`src/rtl/cpu_sequencer_if.sv`:
```
// Memory-side bus of the instruction sequencer: one request/ready handshake
// shared by instruction fetch and LOAD/STORE data accesses.
interface cpu_sequencer_if #(
  parameter int ADDR_W = 8
);
  logic              mem_req;
  logic              mem_we;
  logic [ADDR_W-1:0] mem_addr;
  logic [7:0]        instr_in;
  logic              mem_ready;

  modport master (
    output mem_req, mem_we, mem_addr,
    input  instr_in, mem_ready
  );

  modport slave (
    input  mem_req, mem_we, mem_addr,
    output instr_in, mem_ready
  );
endinterface

```
`src/rtl/cpu_sequencer.sv`:
```
// Multi-cycle FETCH/DECODE/EXEC/MEM/WB sequencer for the 8-bit CPU.
// Owns PC and IR and drives the ALU, register-file and memory strobes.
module cpu_sequencer #(
  parameter int                ADDR_W   = 8,
  parameter logic [ADDR_W-1:0] RESET_PC = '0,
  parameter int                TIMEOUT  = 15
) (
  input  logic               clk,
  input  logic               rst_n,
  input  logic               run,
  cpu_sequencer_if.master    bus,
  output logic [1:0]         alu_op,
  output logic               reg_write,
  output logic [7:0]         ir,
  output logic [ADDR_W-1:0]  pc,
  output logic [2:0]         state,
  output logic               illegal,
  output logic               bus_err,
  output logic [15:0]        retired
);

  typedef enum logic [2:0] {
    S_IDLE   = 3'd0,
    S_FETCH  = 3'd1,
    S_DECODE = 3'd2,
    S_EXEC   = 3'd3,
    S_MEM    = 3'd4,
    S_WB     = 3'd5
  } state_t;

  localparam logic [3:0] OP_ADD   = 4'b0001;
  localparam logic [3:0] OP_SUB   = 4'b0010;
  localparam logic [3:0] OP_LOAD  = 4'b0110;
  localparam logic [3:0] OP_STORE = 4'b0111;
  localparam logic [3:0] OP_JUMP  = 4'b1111;

  // The last tolerated wait cycle is the one where the counter sits at TIMEOUT-1.
  localparam logic [7:0] WAIT_LAST = 8'(TIMEOUT - 1);

  state_t     state_q;
  state_t     state_d;
  logic [7:0] wait_cnt;
  logic       retire;
  logic       timeout_hit;
  logic       wait_expired;
  logic [3:0] opcode;
  state_t     boundary;

  assign opcode       = ir[7:4];
  assign state        = state_q;
  assign boundary     = run ? S_FETCH : S_IDLE;
  assign wait_expired = !bus.mem_ready && (wait_cnt == WAIT_LAST);

  always_ff @(posedge clk or negedge rst_n) begin
    if (!rst_n) state_q <= S_IDLE;
    else        state_q <= state_d;
  end

  always_comb begin
    state_d     = state_q;
    retire      = 1'b0;
    timeout_hit = 1'b0;
    case (state_q)
      S_IDLE:
        if (run && !bus_err) state_d = S_FETCH;
      S_FETCH:
        if (bus.mem_ready) state_d = S_DECODE;
        else if (wait_expired) begin
          timeout_hit = 1'b1;
          state_d     = S_IDLE;
        end
      S_DECODE:
        case (opcode)
          OP_ADD, OP_SUB:    state_d = S_EXEC;
          OP_LOAD, OP_STORE: state_d = S_MEM;
          OP_JUMP: begin
            retire  = 1'b1;
            state_d = boundary;
          end
          default:           state_d = boundary;
        endcase
      S_EXEC: begin
        retire  = 1'b1;
        state_d = boundary;
      end
      S_MEM:
        if (bus.mem_ready) begin
          if (opcode == OP_STORE) begin
            retire  = 1'b1;
            state_d = boundary;
          end else begin
            state_d = S_WB;
          end
        end else if (wait_expired) begin
          timeout_hit = 1'b1;
          state_d     = S_IDLE;
        end
      S_WB: begin
        retire  = 1'b1;
        state_d = boundary;
      end
      default: state_d = S_IDLE;
    endcase
  end

  // The wait counter restarts whenever the FSM changes state, so every
  // FETCH or MEM visit gets a fresh timeout budget.
  always_ff @(posedge clk or negedge rst_n) begin
    if (!rst_n) begin
      pc       <= RESET_PC;
      ir       <= 8'h00;
      retired  <= 16'h0000;
      bus_err  <= 1'b0;
      wait_cnt <= 8'h00;
    end else begin
      if (state_q == S_FETCH && bus.mem_ready) begin
        ir <= bus.instr_in;
        pc <= pc + ADDR_W'(1);
      end
      if (state_q == S_DECODE && opcode == OP_JUMP)
        pc <= ADDR_W'(ir[3:0]);
      if (retire)
        retired <= retired + 16'd1;
      if (timeout_hit)
        bus_err <= 1'b1;
      if (state_d != state_q)
        wait_cnt <= 8'h00;
      else if (bus.mem_req && !bus.mem_ready)
        wait_cnt <= wait_cnt + 8'd1;
    end
  end

  always_comb begin
    bus.mem_req  = 1'b0;
    bus.mem_we   = 1'b0;
    bus.mem_addr = '0;
    alu_op       = 2'b00;
    reg_write    = 1'b0;
    illegal      = 1'b0;
    case (state_q)
      S_FETCH: begin
        bus.mem_req  = 1'b1;
        bus.mem_addr = pc;
      end
      S_DECODE:
        illegal = !(opcode == OP_ADD  || opcode == OP_SUB   ||
                    opcode == OP_LOAD || opcode == OP_STORE ||
                    opcode == OP_JUMP);
      S_EXEC: begin
        reg_write = 1'b1;
        alu_op    = (opcode == OP_SUB) ? 2'b01 : 2'b00;
      end
      S_MEM: begin
        bus.mem_req  = 1'b1;
        bus.mem_addr = ADDR_W'(ir[3:0]);
        bus.mem_we   = (opcode == OP_STORE);
        alu_op       = (opcode == OP_STORE) ? 2'b11 : 2'b10;
      end
      S_WB: begin
        reg_write = 1'b1;
        alu_op    = 2'b10;
      end
      default: ;
    endcase
  end

endmodule

```
`src/flat_wrapper.sv`:
```
// flat-port wrapper written by rule: the top's interface ports become plain ports
module cpu_sequencer_flat 
#(
  parameter int                ADDR_W   = 8,
  parameter logic [ADDR_W-1:0] RESET_PC = '0,
  parameter int                TIMEOUT  = 15
)
  (clk, rst_n, run, alu_op, reg_write, ir, pc, state, illegal, bus_err, retired, bus_mem_req, bus_mem_we, bus_mem_addr, bus_instr_in, bus_mem_ready);
  cpu_sequencer_if #(.ADDR_W(ADDR_W)) bus_i ();
  input  logic clk;
  input  logic rst_n;
  input  logic run;
  output logic [1:0] alu_op;
  output logic reg_write;
  output logic [7:0] ir;
  output logic [ADDR_W-1:0] pc;
  output logic [2:0] state;
  output logic illegal;
  output logic bus_err;
  output logic [15:0] retired;
  output wire logic [$bits(bus_i.mem_req)-1:0] bus_mem_req;
  output wire logic [$bits(bus_i.mem_we)-1:0] bus_mem_we;
  output wire logic [$bits(bus_i.mem_addr)-1:0] bus_mem_addr;
  input wire logic [$bits(bus_i.instr_in)-1:0] bus_instr_in;
  input wire logic [$bits(bus_i.mem_ready)-1:0] bus_mem_ready;
  assign bus_mem_req = bus_i.mem_req;
  assign bus_mem_we = bus_i.mem_we;
  assign bus_mem_addr = bus_i.mem_addr;
  assign bus_i.instr_in = bus_instr_in;
  assign bus_i.mem_ready = bus_mem_ready;
  cpu_sequencer #(.ADDR_W(ADDR_W), .RESET_PC(RESET_PC), .TIMEOUT(TIMEOUT)) u_core (.clk(clk), .rst_n(rst_n), .run(run), .bus(bus_i), .alu_op(alu_op), .reg_write(reg_write), .ir(ir), .pc(pc), .state(state), .illegal(illegal), .bus_err(bus_err), .retired(retired));
endmodule
```
`config.mk`:
```
export PLATFORM = asap7
export DESIGN_NAME = cpu_sequencer_flat
export DESIGN_NICKNAME = d
export VERILOG_FILES = /design/src/rtl/cpu_sequencer_if.sv /design/src/rtl/cpu_sequencer.sv /design/src/flat_wrapper.sv
export SDC_FILE = /design/constraint.sdc
export NUM_CORES = 1
export LEC_CHECK = 0
export BUFFER_PORTS_ARGS = -buffer_cell BUFx2_ASAP7_75t_R
export CORE_MARGIN = 1.5
export CORE_UTILIZATION = 55
export CORNER = BC
export CTS_CLUSTER_DIAMETER = 25
export CTS_CLUSTER_SIZE = 8
export DETAILED_ROUTE_END_ITERATION = 12
export PLACE_DENSITY = 0.84
export SLEW_MARGIN = 20
export SYNTH_ARGS = -nofsm -noshare
export SYNTH_HDL_FRONTEND = slang
export SYNTH_SLANG_ARGS = --single-unit
```
`constraint.sdc`:
```
# times in ps, capacitances in fF
create_clock -name clk -period 470 [get_ports clk]
set_clock_uncertainty 15 [all_clocks]
set_input_delay 94 -clock clk [delete_from_list [all_inputs] [get_ports clk]]
set_output_delay 94 -clock clk [all_outputs]
set_load 10 [all_outputs]
```
==> results of run 1 <==
==> flip-flops by register name, indices dropped and copies added (netlist names) <==
register,cells
u_core.ir,8
u_core.wait_cnt,8
u_core.bus_err,1
u_core.retired,16
u_core.pc,8
u_core.state,3
==> report_power, final <==
part	switching, W	total [W]	internal, W	leakage (nW)
clock network	0.0000472	0.0000789	0.0000316	0.560
registers	0.0000610	0.000237	0.000176	4.92
logic	0.000313	0.000491	0.000178	16.9
total	0.000421	0.000807	0.000386	22.4
==> cell type report <==
| class | count | share of cell area, % |
|---|---|---|
| clock buffer | 6 | 1.342 |
| clock inverter | 2 | 0.3601 |
| inverter | 42 | 4.223 |
| multi-input combinational | 162 | 38.53 |
| sequential | 44 | 37.45 |
| tap | 58 | 3.797 |
| tie | 44 | 4.321 |
| timing repair buffer | 61 | 9.984 |
==> critical path, cell delays in order (launching register included) <==
cell and delay, ps:
DFFASRHQNx1 78, INVx2 23, OR3x1 51, OAI22x1 18
BUFx2 29
==> cell usage in the layout (no fill, tap or decap), types with 4 or more instances in the layout <==
cell          n
BUFx2        66
DFFASRHQNx1  44
TIEHIx1      44
INVx1        40
AND2x2       18
XNOR2x2      17
OR3x1        16
AO21x1       16
AND3x1       15
NOR2x1       13
NAND2x1      11
OR2x2        10
OAI21x1       7
OR4x1         6
OA211x2       5
OA21x2        5
OR5x1         5
OAI22x1       4
XOR2x2        4
==> per-stage QoR <==
step,instances,hold WS [ps]
floorplan,301,32.96
global placement,411,34.48
detailed placement,411,35.39
CTS,419,36.00
global route,419,36.91
finish,419,36.24
==> logic make-up (layout without fill, tap and decap cells) <==
| group | count (synthesis) | count (layout) | synth area share, % |
|---|---|---|---|
| other | 1 | 44 | 0.1196 |
| and+or+nand+nor | 100 | 100 | 25.03 |
| DFF | 44 | 44 | 45.60 |
| xor gates and xnor gates | 22 | 22 | 9.685 |
| AOI/OAI and AO/OA | 40 | 40 | 12.20 |
| buffers and inverters | 51 | 111 | 7.373 |
==> metal layers <==
| layer | up-vias | share of wire (%) |
|---|---|---|
| M7 | - | 0 |
| M6 | 0 | 0 |
| M5 | 0 | 3.7 |
| M4 | 35 | 11 |
| M3 | 155 | 48 |
| M2 | 1400 | 37 |
| M1 | 1001 | - |
==> worst paths after layout <==
kind / endpoint / start
max reg2reg: u_core.pc[7]$_DFFE_PN0P_ / u_core.state[2]$_DFF_PN0_
min reg2reg: u_core.wait_cnt[6]$_DFFE_PN0P_ / u_core.wait_cnt[6]$_DFFE_PN0P_
max in group asynchronous: u_core.retired[3]$_DFFE_PN0P_ / rst_n
max: bus_mem_addr[2] / u_core.state[2]$_DFF_PN0_
min: u_core.wait_cnt[6]$_DFFE_PN0P_ / u_core.wait_cnt[6]$_DFFE_PN0P_
min in group asynchronous: u_core.ir[0]$_DFFE_PN0P_ / rst_n
==> flow_metrics.py, run 1 <==
metrics = {
    "outcome": {
        "outcome": "complete, no violations",
    },
    "floorplanning": {
        "boundaryPins": 62,
        "initial_core_util_pct": 57.68,
        "core-area_um2": 63.42,
        "core.rowCount": 29,
        "dieArea_um2": 124.4,
        "die_h_um": 11.16,
        "dieWidth_um": 11.16,
    },
    "clock_tree": {
        "hold_buffers": 0,
        "post_cts.repair.setup_buffers": 0,
        "htreeDepth": 2,
        "root_buffer": "BUFx2",
        "numCtsBuffers": 5,
        "cts_sinks": 44,
        "cts.clk_slew.worst_paths_ps": 30,
        "cts_tree": "built",
        "cts_resized": 0,
        "clockBufferDepth": 2,
        "insertion_delay_ps": 41,
    },
    "detailed_routing": {
        "dr_wl_m3_um": 328,
        "wl_m4_um": 76,
        "vias": 2591,
        "drt_iter0_markers": 112,
        "drt.antenna.violating_nets": 0,
        "post_drt_via_cell_ratio": 6.184,
        "first_pass_iters": 4,
        "wirelength_um": 679,
        "drc": 0,
        "wl_m2_um": 249,
        "wl_per_cell_um": 1.621,
    },
    "hold_path": {
        "hp-class": "reg -> reg",
        "min_path_cells": 2,
    },
    "logic_synthesis": {
        "synth.distinct_cells": 32,
        "post-synth-top-area-fraction_pct": 45.60,
        "yosysWarnings": 1,
        "yosys.area.top_type": "DFFASRHQNx1",
        "ys_seq_area_share_pct": 45.60,
        "yosysMostFrequentCell": "DFFASRHQNx1",
        "synthTopCellsByArea": "DFFASRHQNx1, XNOR2x2, INVx1",
        "synthFlopType": "DFFASRHQNx1",
        "synth.avg_cell_area_um2": 0.1418,
        "syn_inst": 258,
        "syn_area_um2": 36.58,
        "synth_common_cells": "DFFASRHQNx1, INVx1, AND2x2, XNOR2x2",
        "async_reset_ff_share_pct": 100.0,
        "ys_seq_elements": 44,
    },
    "global_routing": {
        "use_m2_pct": 14.33,
        "gr-usage-m3_pct": 13.19,
        "busiest_layer": "M2",
        "track_usage_pct": 6.751,
        "grt_pass1_wl_um": 1091,
        "grt_overflow": 0,
        "grt_pass1_vias": 2431,
        "grt_util_m4_pct": 3.214,
        "grt_max_degree": 45,
    },
    "pwr": {
        "power.total_w": 0.0008068,
        "power_density_mw_per_mm2": 18110,
        "cellLeakagePower_nw": 22.36,
        "ir_drop_mv": 3.586,
    },
    "final_layout": {
        "synthToLayoutAreaGrowth_pct": 21.76,
        "fin_nets": 372,
        "drive_above_1_share_pct": 37.12,
        "fin_area_um2": 44.54,
        "multiInputGateArea_um2": 17.16,
        "antennaDiodeCount": 0,
        "seq_area_um2": 16.68,
        "utilization_pct": 70.23,
        "n_fill_cell": 379,
    },
    "sta": {
        "fin_ws_ps": 116.1,
        "fin_tns_setup_ps": 0,
        "slew_viol_final": 0,
        "finalSetupViolCount": 0,
        "worst_slew_pin_slew_ps": 143.0,
        "fmax_mhz": 2826,
        "timing.final.crit_share_pct": 75.29,
        "min_period_ps": 353.9,
        "finalHoldViolations": 0,
        "slew_headroom_pct": 55.30,
        "rsz0062_at_grt": "false",
    },
    "placed_design": {
        "gp_congestion": 0.5388,
        "post-place-ws_ps": 160.0,
        "io_buffers": 61,
        "dpl.hpwl_um": 533.6,
        "place_area_um2": 43.78,
    },
    "setup_path": {
        "critPathKind": "reg -> out",
        "reg2reg_depth": 6,
        "start_kind": "flop",
        "end_kind": "output port",
        "worstPathArrival_ps": 245,
        "crit_path_max_fanout": 13,
        "crit_required_ps": 361,
        "reg2reg_slack_ps": 174,
    },
    "run": {
        "maxCapViolations": 0,
    },
}
(Power assumes the default switching activity.)
==> run 2: changes to the inputs <==
- clock period: 470 -> 342 ps (I/O delays scaled with it)
==> flow_metrics.py, run 2 (synthesis results as in run 1) <==
metrics = {
    "floorplanning": {
        "initial_core_util_pct": 57.68,
        "core-area_um2": 63.42,
        "dieArea_um2": 124.4,
        "boundaryPins": 62,
        "die_h_um": 11.16,
        "dieWidth_um": 11.16,
        "core.rowCount": 29,
    },
    "clock_tree": {
        "cts.clk_slew.worst_paths_ps": 33,
        "insertion_delay_ps": 42,
        "hold_buffers": 0,
        "post_cts.repair.setup_buffers": 0,
        "root_buffer": "BUFx2",
        "numCtsBuffers": 5,
        "htreeDepth": 2,
        "cts_tree": "built",
        "cts_resized": 0,
        "cts_sinks": 44,
        "clockBufferDepth": 2,
    },
    "sta": {
        "fmax_mhz": 3019,
        "fin_tns_setup_ps": 0,
        "rsz0062_at_grt": "false",
        "finalSetupViolCount": 0,
        "slew_headroom_pct": 53.56,
        "min_period_ps": 331.2,
        "worst_slew_pin_slew_ps": 148.6,
        "finalHoldViolations": 0,
        "slew_viol_final": 0,
        "timing.final.crit_share_pct": 96.84,
        "fin_ws_ps": 10.82,
    },
    "final_layout": {
        "final_common_cell": "BUFx2",
        "drive_above_1_share_pct": 37.47,
        "top_register": "u_core.retired",
        "synthToLayoutAreaGrowth_pct": 21.92,
        "final_cell_mix": "BUFx2, DFFASRHQNx1, TIEHIx1, INVx1, AND2x2",
        "largest_reg_flops": 16,
        "n_fill_cell": 357,
        "antennaDiodeCount": 0,
        "fin_nets": 374,
    },
    "placed_design": {
        "post-place-ws_ps": 62.22,
        "io_buffers": 61,
        "dpl.hpwl_um": 543.1,
        "gp_congestion": 0.5274,
    },
    "setup_path": {
        "crit_path_max_fanout": 14,
        "start_kind": "flop",
        "critPathKind": "reg -> out",
        "worstPathArrival_ps": 248,
        "reg2reg_slack_ps": 74,
        "crit_required_ps": 259,
        "end_kind": "output port",
    },
    "detailed_routing": {
        "vias": 2644,
        "drc": 0,
        "wl_per_cell_um": 1.634,
        "drt_iter0_markers": 71,
        "post_drt_via_cell_ratio": 6.280,
        "drt.antenna.violating_nets": 0,
        "wirelength_um": 688,
        "first_pass_iters": 2,
    },
    "pwr": {
        "cellLeakagePower_nw": 22.49,
        "power_density_mw_per_mm2": 24710,
        "ir_drop_mv": 6.605,
    },
    "global_routing": {
        "grt_pass1_wl_um": 1124,
        "grt_max_degree": 45,
        "grt_pass1_vias": 2419,
        "track_usage_pct": 6.902,
        "grt_overflow": 0,
    },
    "hold_path": {
        "hp-class": "in -> reg",
    },
    "run": {
        "maxCapViolations": 0,
    },
    "outcome": {
        "outcome": "complete, no violations",
    },
}
-- run 2: per-stage QoR --
stage               instance area, um2  instances  utilization, %  hold WS, ps   power, W
floorplan                        38.46        301               -        32.96  0.0009018
global placement                 43.96        413           69.31        34.48   0.001005
global route                     44.60        421           70.32        17.92   0.001135
finish                           44.60        421           70.32        20.31   0.001102
CTS                              44.60        421           70.32        20.71   0.001105
detailed placement               43.96        413           69.31        34.76   0.001012
-- run 2: layout make-up --
type	count	area, um2	area share (%)
repair buffers	63	4.622	10.36
clock inverters	3	0.2770	0.6211
tie cells	44	1.925	4.315
multi-input cells	162	17.16	38.48
clock buffers	5	0.3645	0.8173
well taps	58	1.691	3.792
flip-flops and latches	44	16.68	37.40
inverters	42	1.881	4.217
-- run 2: where the power goes --
part            total, W  internal [W]  leakage (nW)  switching, W
logic           0.000681      0.000247          17.1      0.000434
registers       0.000324      0.000242          4.92     0.0000816
clock network  0.0000975     0.0000269         0.429     0.0000706
-- run 2: final timing paths --
path                            cells after the start                             end                           start
max in group asynchronous                           1       u_core.state[2]$_DFF_PN0_                           rst_n
worst min register to register                      2  u_core.wait_cnt[6]$_DFFE_PN0P_  u_core.wait_cnt[6]$_DFFE_PN0P_
min in group asynchronous                           1        u_core.ir[1]$_DFFE_PN0P_                           rst_n
worst min-delay path                                2        u_core.ir[1]$_DFFE_PN0P_                 bus_instr_in[1]
worst max register to register                      6  u_core.wait_cnt[7]$_DFFE_PN0P_       u_core.state[0]$_DFF_PN0_
worst max-delay path                                4                 bus_mem_addr[1]       u_core.state[0]$_DFF_PN0_
-- run 2: worst max-delay path: stages (launching register included) --
cell,delay [ps]
DFFASRHQNx1,80
INVx1,33
OR3x1,42
OAI22x1,16
BUFx2,30
-- run 2: metal layers --
metal	up-vias	wire [um]	track usage (%)	share of wire, %
M5	0	26	2.482	3.8
M4	35	85	2.760	12
M3	180	340	13.86	49
M6	0	0	0	0
M1	1005	-	-	-
M7	-	0	0	0
M2	1424	234	14.57	34
==> run 3: changes to the inputs <==
==> constraint.sdc (replaced) <==
# times in ps, capacitances in fF
create_clock -name clk -period 342 [get_ports clk]
set_clock_uncertainty 15 [all_clocks]
set_input_delay 51.3 -clock clk [delete_from_list [all_inputs] [get_ports clk]]
set_output_delay 51.3 -clock clk [all_outputs]
set_load 10 [all_outputs]
==> flow_metrics.py, run 3 (synthesis results as in run 1) <==
metrics = {
    "placed_design": {
        "place_area_um2": 43.87,
        "gp_congestion": 0.5447,
        "dpl.hpwl_um": 553,
        "placed_cells": 412,
        "post-place-ws_ps": 77.38,
        "io_buffers": 61,
    },
    "final_layout": {
        "seq_area_um2": 16.68,
        "antennaDiodeCount": 0,
        "fin_area_um2": 44.54,
        "synthToLayoutAreaGrowth_pct": 21.76,
        "final_common_cell": "BUFx2",
        "final_cell_mix": "BUFx2, DFFASRHQNx1, TIEHIx1, INVx1, AND2x2",
        "largest_reg_flops": 16,
        "drive_above_1_share_pct": 37.12,
        "top_register": "u_core.retired",
        "stdcell_count": 419,
        "fin_nets": 373,
        "multiInputGateArea_um2": 17.16,
        "n_fill_cell": 364,
    },
    "pwr": {
        "sw_frac_of_total_pct": 51.87,
        "ir_drop_mv": 4.934,
        "p_clk_share_pct": 9.2,
        "intPower_w": 0.0005318,
        "switchingPower_w": 0.0005731,
        "cellLeakagePower_nw": 22.40,
        "power.total_w": 0.001105,
        "comb_power_share_pct": 61.2,
        "power_frac_seq_pct": 29.6,
        "power_density_mw_per_mm2": 24810,
    },
    "setup_path": {
        "end_kind": "output port",
        "crit_required_ps": 276,
        "worstPathArrival_ps": 245,
        "critPathKind": "reg -> out",
        "reg2reg_depth": 6,
        "r2r_start": "u_core.state[2]$_DFF_PN0_",
        "start_kind": "flop",
        "reg2reg_slack_ps": 70,
        "crit_path_max_fanout": 13,
        "worst_r2r_endpoint": "u_core.pc[7]$_DFFE_PN0P_",
    },
    "floorplanning": {
        "die_h_um": 11.16,
        "dieArea_um2": 124.4,
        "initial_core_util_pct": 57.68,
        "core.rowCount": 29,
        "core-area_um2": 63.42,
        "boundaryPins": 62,
        "dieWidth_um": 11.16,
    },
    "clock_tree": {
        "post_cts.repair.setup_buffers": 0,
        "numCtsBuffers": 5,
        "insertion_delay_ps": 39,
        "cts_tree": "built",
        "cts_sinks": 44,
        "htreeDepth": 2,
        "hold_buffers": 0,
        "cts_resized": 0,
        "clockBufferDepth": 2,
        "cts.clk_slew.worst_paths_ps": 27,
        "root_buffer": "BUFx2",
    },
    "detailed_routing": {
        "drc": 0,
        "first_pass_iters": 3,
        "post_drt_via_cell_ratio": 6.119,
        "drt.antenna.violating_nets": 0,
        "wl_per_cell_um": 1.668,
        "drt_iter0_markers": 65,
        "wirelength_um": 699,
        "vias": 2564,
    },
    "sta": {
        "slew_headroom_pct": 53.31,
        "finalHoldViolations": 0,
        "finalSetupViolCount": 0,
        "slew_viol_final": 0,
        "worst_slew_pin_slew_ps": 149.4,
        "min_period_ps": 311.7,
        "fin_ws_ps": 30.29,
        "fin_tns_setup_ps": 0,
        "timing.final.crit_share_pct": 91.14,
        "fmax_mhz": 3208,
        "rsz0062_at_grt": "false",
    },
    "global_routing": {
        "grt_overflow": 0,
        "grt_pass1_vias": 2423,
        "grt_pass1_wl_um": 1166,
        "grt_max_degree": 45,
        "track_usage_pct": 7.113,
    },
    "run": {
        "maxCapViolations": 0,
    },
    "hold_path": {
        "hp-class": "in -> reg",
        "holdPathEnd": "u_core.ir[5]$_DFFE_PN0P_",
        "min_path_cells": 2,
        "hp-start": "bus_instr_in[5]",
    },
    "outcome": {
        "outcome": "complete, no violations",
    },
}
run 3: changes by cell type in the layout (fill, tap and decap cells not counted), sizes merged:
cell / delta
INV: -3
BUF: +1
run 3: power groups by stage:
stage / clock [W] / combinational, W / sequential, W
3_5_place_dp: 0 / 0.000678 / 0.000332
5_1_grt: 0.000107 / 0.000700 / 0.000333
6_report: 0.000102 / 0.000676 / 0.000327
4_1_cts: 0.000103 / 0.000680 / 0.000327
2_1_floorplan: 0 / 0.000597 / 0.000304
3_3_place_gp: 0 / 0.000674 / 0.000330
run 3: stage by stage:
stage | utilization (%) | hold WS (ps)
finish | 70.23 | 6.369
global placement | 69.17 | 35.02
global route | 70.23 | 4.635
CTS | 70.23 | 5.958
detailed placement | 69.17 | 35.32
floorplan | - | 19.40
run 3: worst max path at each step:
stage / startpoint / endpoint / slack, ps
floorplan: u_core.state[2]$_DFF_PN0_ / alu_op[0] / 68
global placement: u_core.state[0]$_DFF_PN0_ / bus_mem_req / 82
detailed placement: u_core.state[2]$_DFF_PN0_ / u_core.pc[7]$_DFFE_PN0P_ / 77
CTS: u_core.state[2]$_DFF_PN0_ / alu_op[0] / 31
global route: u_core.state[2]$_DFF_PN0_ / bus_mem_addr[2] / 22
finish: u_core.state[2]$_DFF_PN0_ / alu_op[0] / 30
run 3: area by class of cell:
class / count / share of cell area (%)
Multi-Input combinational cell: 162 / 38.53
Sequential cell: 44 / 37.45
Timing Repair Buffer: 62 / 10.18
Tie cell: 44 / 4.321
Inverter: 42 / 4.223
Tap cell: 58 / 3.797
Clock buffer: 7 / 1.506
run 3: worst max-delay path: stages, from the launching register on:
cell and delay (ps):
DFFASRHQNx1 78, INVx2 27, AND3x1 25, AND5x1 33, AO21x1 14, BUFx2 26
run 3: per-layer routing:
layer	routed length [um]	global-route usage [%]	vias up
M6	0	0	0
M2	257	15.43	1375
M1	-	-	1002
M3	338	13.98	152
M4	77	2.890	35
M7	0	0	-
M5	26	2.448	0
